===== config.mk =====
export PLATFORM = ihp-sg13g2
export DESIGN_NAME = ryg_pwm_sequencer
export DESIGN_NICKNAME = d
export VERILOG_FILES = /design/src/rtl/ryg_pwm_sequencer.sv
export SDC_FILE = /design/constraint.sdc
export NUM_CORES = 1
export LEC_CHECK = 0
export ABC_AREA = 1
export BUFFER_PORTS_ARGS = -buffer_cell sg13g2_buf_2
export CAP_MARGIN = 5
export CORE_MARGIN = 35
export CORE_UTILIZATION = 27
export DETAILED_ROUTE_END_ITERATION = 10
export GPL_ROUTABILITY_DRIVEN = 0
export HOLD_SLACK_MARGIN = 0.02
export PLACE_DENSITY = 0.43
export SYNTH_ARGS = -nofsm -noshare
export SYNTH_HDL_FRONTEND = slang
export SYNTH_SLANG_ARGS = --single-unit

===== constraint.sdc =====
create_clock -name clk -period 2.2 [get_ports clk]
set_clock_uncertainty 0.2 [all_clocks]
set_input_delay 0.11 -clock clk [delete_from_list [all_inputs] [get_ports clk]]
set_output_delay 0.11 -clock clk [all_outputs]
set_load 0.01 [all_outputs]

===== src/rtl/ryg_pwm_sequencer.sv =====
// Red/green/yellow phase sequencer with tick-based dwell timing and per-light duty outputs.
// Define RYG_FADE_EN to make the active light ramp toward its target by one step per tick.
module ryg_pwm_sequencer #(
    parameter int TICK_DIV = 100000,
    parameter int DUTY_MAX = 100
) (
    input  logic        clk,
    input  logic        rst,
    input  logic        enable,
    input  logic [15:0] red_time,
    input  logic [15:0] green_time,
    input  logic [15:0] yellow_time,
    input  logic [6:0]  brightness,
    output logic [6:0]  red_duty,
    output logic [6:0]  yellow_duty,
    output logic [6:0]  green_duty,
    output logic [1:0]  state,
    output logic        phase_done
);

    typedef enum logic [1:0] {
        IDLE   = 2'b00,
        RED    = 2'b01,
        GREEN  = 2'b10,
        YELLOW = 2'b11
    } phase_t;

    phase_t      state_q, state_n, nxt;
    logic [26:0] presc_q, presc_n;
    logic [15:0] dwell_q, dwell_n;
    logic [15:0] time_q, time_n, nxt_time, time_eff;
    logic        tick, expire, done_n;
    logic [6:0]  target;
    phase_t      duty_src;
    logic [6:0]  duty_lvl;

    assign tick     = (state_q != IDLE) && (presc_q == 27'(TICK_DIV - 1));
    assign time_eff = (time_q == 16'd0) ? 16'd1 : time_q;
    assign expire   = tick && (dwell_q == time_eff - 16'd1);
    assign target   = (brightness > 7'(DUTY_MAX)) ? 7'(DUTY_MAX) : brightness;
    assign state    = state_q;

    // Phase that follows the current one; IDLE and YELLOW both lead to RED.
    always_comb begin
        nxt      = RED;
        nxt_time = red_time;
        case (state_q)
            RED: begin
                nxt      = GREEN;
                nxt_time = green_time;
            end
            GREEN: begin
                nxt      = YELLOW;
                nxt_time = yellow_time;
            end
            default: begin
                nxt      = RED;
                nxt_time = red_time;
            end
        endcase
    end

    always_comb begin
        state_n = state_q;
        presc_n = presc_q;
        dwell_n = dwell_q;
        time_n  = time_q;
        done_n  = 1'b0;
        if (!enable) begin
            state_n = IDLE;
            presc_n = '0;
            dwell_n = '0;
            time_n  = '0;
        end else if (state_q == IDLE || expire) begin
            state_n = nxt;
            presc_n = '0;
            dwell_n = '0;
            time_n  = nxt_time;
            done_n  = (state_q != IDLE);
        end else begin
            presc_n = tick ? 27'd0 : presc_q + 27'd1;
            dwell_n = tick ? dwell_q + 16'd1 : dwell_q;
        end
    end

    always_ff @(posedge clk or posedge rst) begin
        if (rst) begin
            state_q    <= IDLE;
            presc_q    <= '0;
            dwell_q    <= '0;
            time_q     <= '0;
            phase_done <= 1'b0;
        end else begin
            state_q    <= state_n;
            presc_q    <= presc_n;
            dwell_q    <= dwell_n;
            time_q     <= time_n;
            phase_done <= done_n;
        end
    end

`ifdef RYG_FADE_EN
    // Ramp level is shared: only one light is ever active, and it restarts at 0 on each entry.
    logic [6:0] lvl_q, lvl_n;

    always_comb begin
        lvl_n = lvl_q;
        if (state_n != state_q)
            lvl_n = '0;
        else if (tick && lvl_q < target)
            lvl_n = lvl_q + 7'd1;
        else if (tick && lvl_q > target)
            lvl_n = lvl_q - 7'd1;
    end

    always_ff @(posedge clk or posedge rst) begin
        if (rst) lvl_q <= '0;
        else     lvl_q <= lvl_n;
    end

    assign duty_src = state_n;
    assign duty_lvl = lvl_n;
`else
    assign duty_src = state_q;
    assign duty_lvl = target;
`endif

    always_ff @(posedge clk or posedge rst) begin
        if (rst) begin
            red_duty    <= '0;
            green_duty  <= '0;
            yellow_duty <= '0;
        end else begin
            red_duty    <= (duty_src == RED)    ? duty_lvl : 7'd0;
            green_duty  <= (duty_src == GREEN)  ? duty_lvl : 7'd0;
            yellow_duty <= (duty_src == YELLOW) ? duty_lvl : 7'd0;
        end
    end

endmodule


==> flow_summary.toml <==
[place]
dp_hpwl_mm = 15.8
placed_area_um2 = 9670
pre_cts_ws_ns = -0.0498
portBuffers = 81

[grt]
first_global_vias = 4700
antenna_found_initial = 0
grt_pass1_wl_mm = 30.6
gr-total-overflow = 0
grt_usage = 0.0453
grt_max_degree = 17

[yosys]
synth.area.top_cells = "dfrbpq_1 (50%), nand2_1 (12%), nor2_1 (9.5%), nor3_1 (5.0%), inv_1 (4.2%)"
synth_seq_area_share = 0.501
syn_area_um2 = 8110
synth_most_common_cell = "nand2_1"
synthTopCellsByCount = "nand2_1 (132), nor2_1 (106), dfrbpq_1 (83)"
yosysTopAreaCell = "dfrbpq_1"
yosys_most_used_dff = "dfrbpq_1"
ys_warn_count = 1
synth_area_per_cell_um2 = 14.1
synth_top_area_frac = 0.501
syn-num-nets = 634
yosys_register_bits = 83
synth.distinct_cells = 26
syn_inst = 576

[sta]
rsz0062_at_grt = "yes"
tightest_slew_ns = 0.312
holdWs_ns = 0.0955
drv_fanout = 1
period_needed_ns = 2.13
setup_viol = 0
slew_violations = 0
hold_violations = 0
maxSlewHeadroom = 0.876
clock.fmax_mhz = 469
totalNegativeSetupSlack_ns = 0
period_share = 0.969
setup_ws_ns = 0.0688

[drt]
dr_wl_metal3_mm = 9.42
num_vias = 4486
final_antenna_net_count = 0
wl_metal2_mm = 10.7
via_per_inst = 5.36
routedWlPerCell_um = 24.3
drt_first_pass_iters = 4
drt_iter0_drc = 199
wirelength_mm = 20.3
metal4_length_um = 236
route.detailed.drc = 0

[critical_path]
start_kind = "register"
crit_type = "reg2reg"
cp_data_arrival_time_ns = 2.11
cp-end-kind = "register"
path_max_fanout = 4
critPathRequiredTime_ns = 2.18

[finish]
fin_area_um2 = 12000
final_nets = 884
area_delta_synth_final_pct = 48.5
fillers = 1860
drive_gt1_frac = 0.295
diodes = 0

[worst_hold_path]
hp-class = "reg2reg"

[power]
power_uw = 6090
power.leakage_uw = 1.16
vdd_drop_max_mv = 22.5
power_density_nw_per_um2 = 505

[clock_network]
clock-sinks = 83
cts_root_buf = "buf_8"
clk_latency_ns = 0.30
cts-htree-levels = 4
clk_path_buf_depth = 2
path_clk_slew_ns = 0.03
cts_tree = "built"
cts_buffers = 17

[floorplanning]
io_pins = 82
core_um2 = 29500
die_w_um = 243
tapCellCount = 0
start_util = 0.275
dieArea_um2 = 59200
dieHeight_um = 243
core.rowCount = 45

[job]
cap_violations = 0

[run_status]
outcome = "finished with violations"
violations = "fanout limit"
-- per-layer routing --
metal,share of wire,GRT usage,up-vias
Metal5,0,0,-
Metal4,0.012,0,0
Metal3,0.46,0.0775,44
Metal2,0.53,0.106,2000
Metal1,-,-,2442
-- path summary, 6_finish.rpt --
check | from | end | slack, ns | cells after the start
max | time_q[1] | state[0] | 0.07 | 17
min | time_q[0] | time_q[0] | 0.1 | 2
max reg2reg | time_q[1] | state[0] | 0.07 | 17
min reg2reg | time_q[0] | time_q[0] | 0.1 | 2
max in group asynchronous | rst | presc_q[13] | 1.34 | 4
min in group asynchronous | rst | green_duty[0] | 0.11 | 3
-- cell families after synthesis --
logic type,share of synthesized area
flip-flops,0.501
buffers and inverters,0.0586
XOR/XNOR,0.0304
AND/OR/NAND/NOR,0.359
AO/OA/AOI/OAI,0.0511
-- cells in the final DEF (no fill, tap or decap), types with 17 or more instances in the layout --
master and count:
dfrbpq_2 17, inv_1 71, buf_2 90, nand2_2 36, a21oi_1 20, buf_16 21, nand2_1 98, nor2_2 18
nand3_1 26, dlygate4sd3_1 44, buf_1 93, a22oi_1 17, nor2_1 88, nor3_2 37, dfrbpq_1 66
-- metrics by stage --
step	utilization	instances
floorplan	-	576
global placement	0.328	748
detailed placement	0.328	748
CTS	0.381	825
global route	0.409	837
finish	0.409	837
-- worst max-delay path, stage by stage, from the launching register on --
cell and delay, ns:
dfrbpq_2 0.18, nor2_2 0.08, buf_1 0.09, nand4_1 0.20
nor3_1 0.14, buf_2 0.12, buf_1 0.07, nand4_1 0.12
nand2_1 0.07, nand3_1 0.07, nand2_1 0.05, nand3_1 0.14
nor3_2 0.14, nor2b_2 0.07, buf_8 0.10, buf_4 0.07
nand2_1 0.03, nand2_1 0.06
-- registers in the layout (all words and copies together), names as in the netlist --
register and count:
state 2, dwell_q 16, presc_q 27, green_duty 7, time_q 16, yellow_duty 7, red_duty 7, phase_done 1
-- report_power, final --
group	switching, uW	internal, uW	total, uW
logic	1040	968	2010
registers	68.3	2390	2450
clock network	518	1110	1620
-- cell type report --
type,count,area (um2),area share
clock buffer,17,749,0.0622
clock inverter,13,70.8,0.00587
sequential,83,4100,0.340
multi-input combinational,416,4050,0.336
timing repair buffer,245,2720,0.225
inverter,63,363,0.0301
-- what timing repair did --
| item | CTS | global route |
|---|---|---|
| endpoints found under the hold margin | 38 | 0 |
| endpoints found under the setup margin | 29 | 62 |
| hold buffers | 44 | 0 |
| pin swaps | 4 | 25 |
| resized for setup | 2 | 128 |
| setup buffers | 3 | 12 |
(Power assumes the default switching activity.)
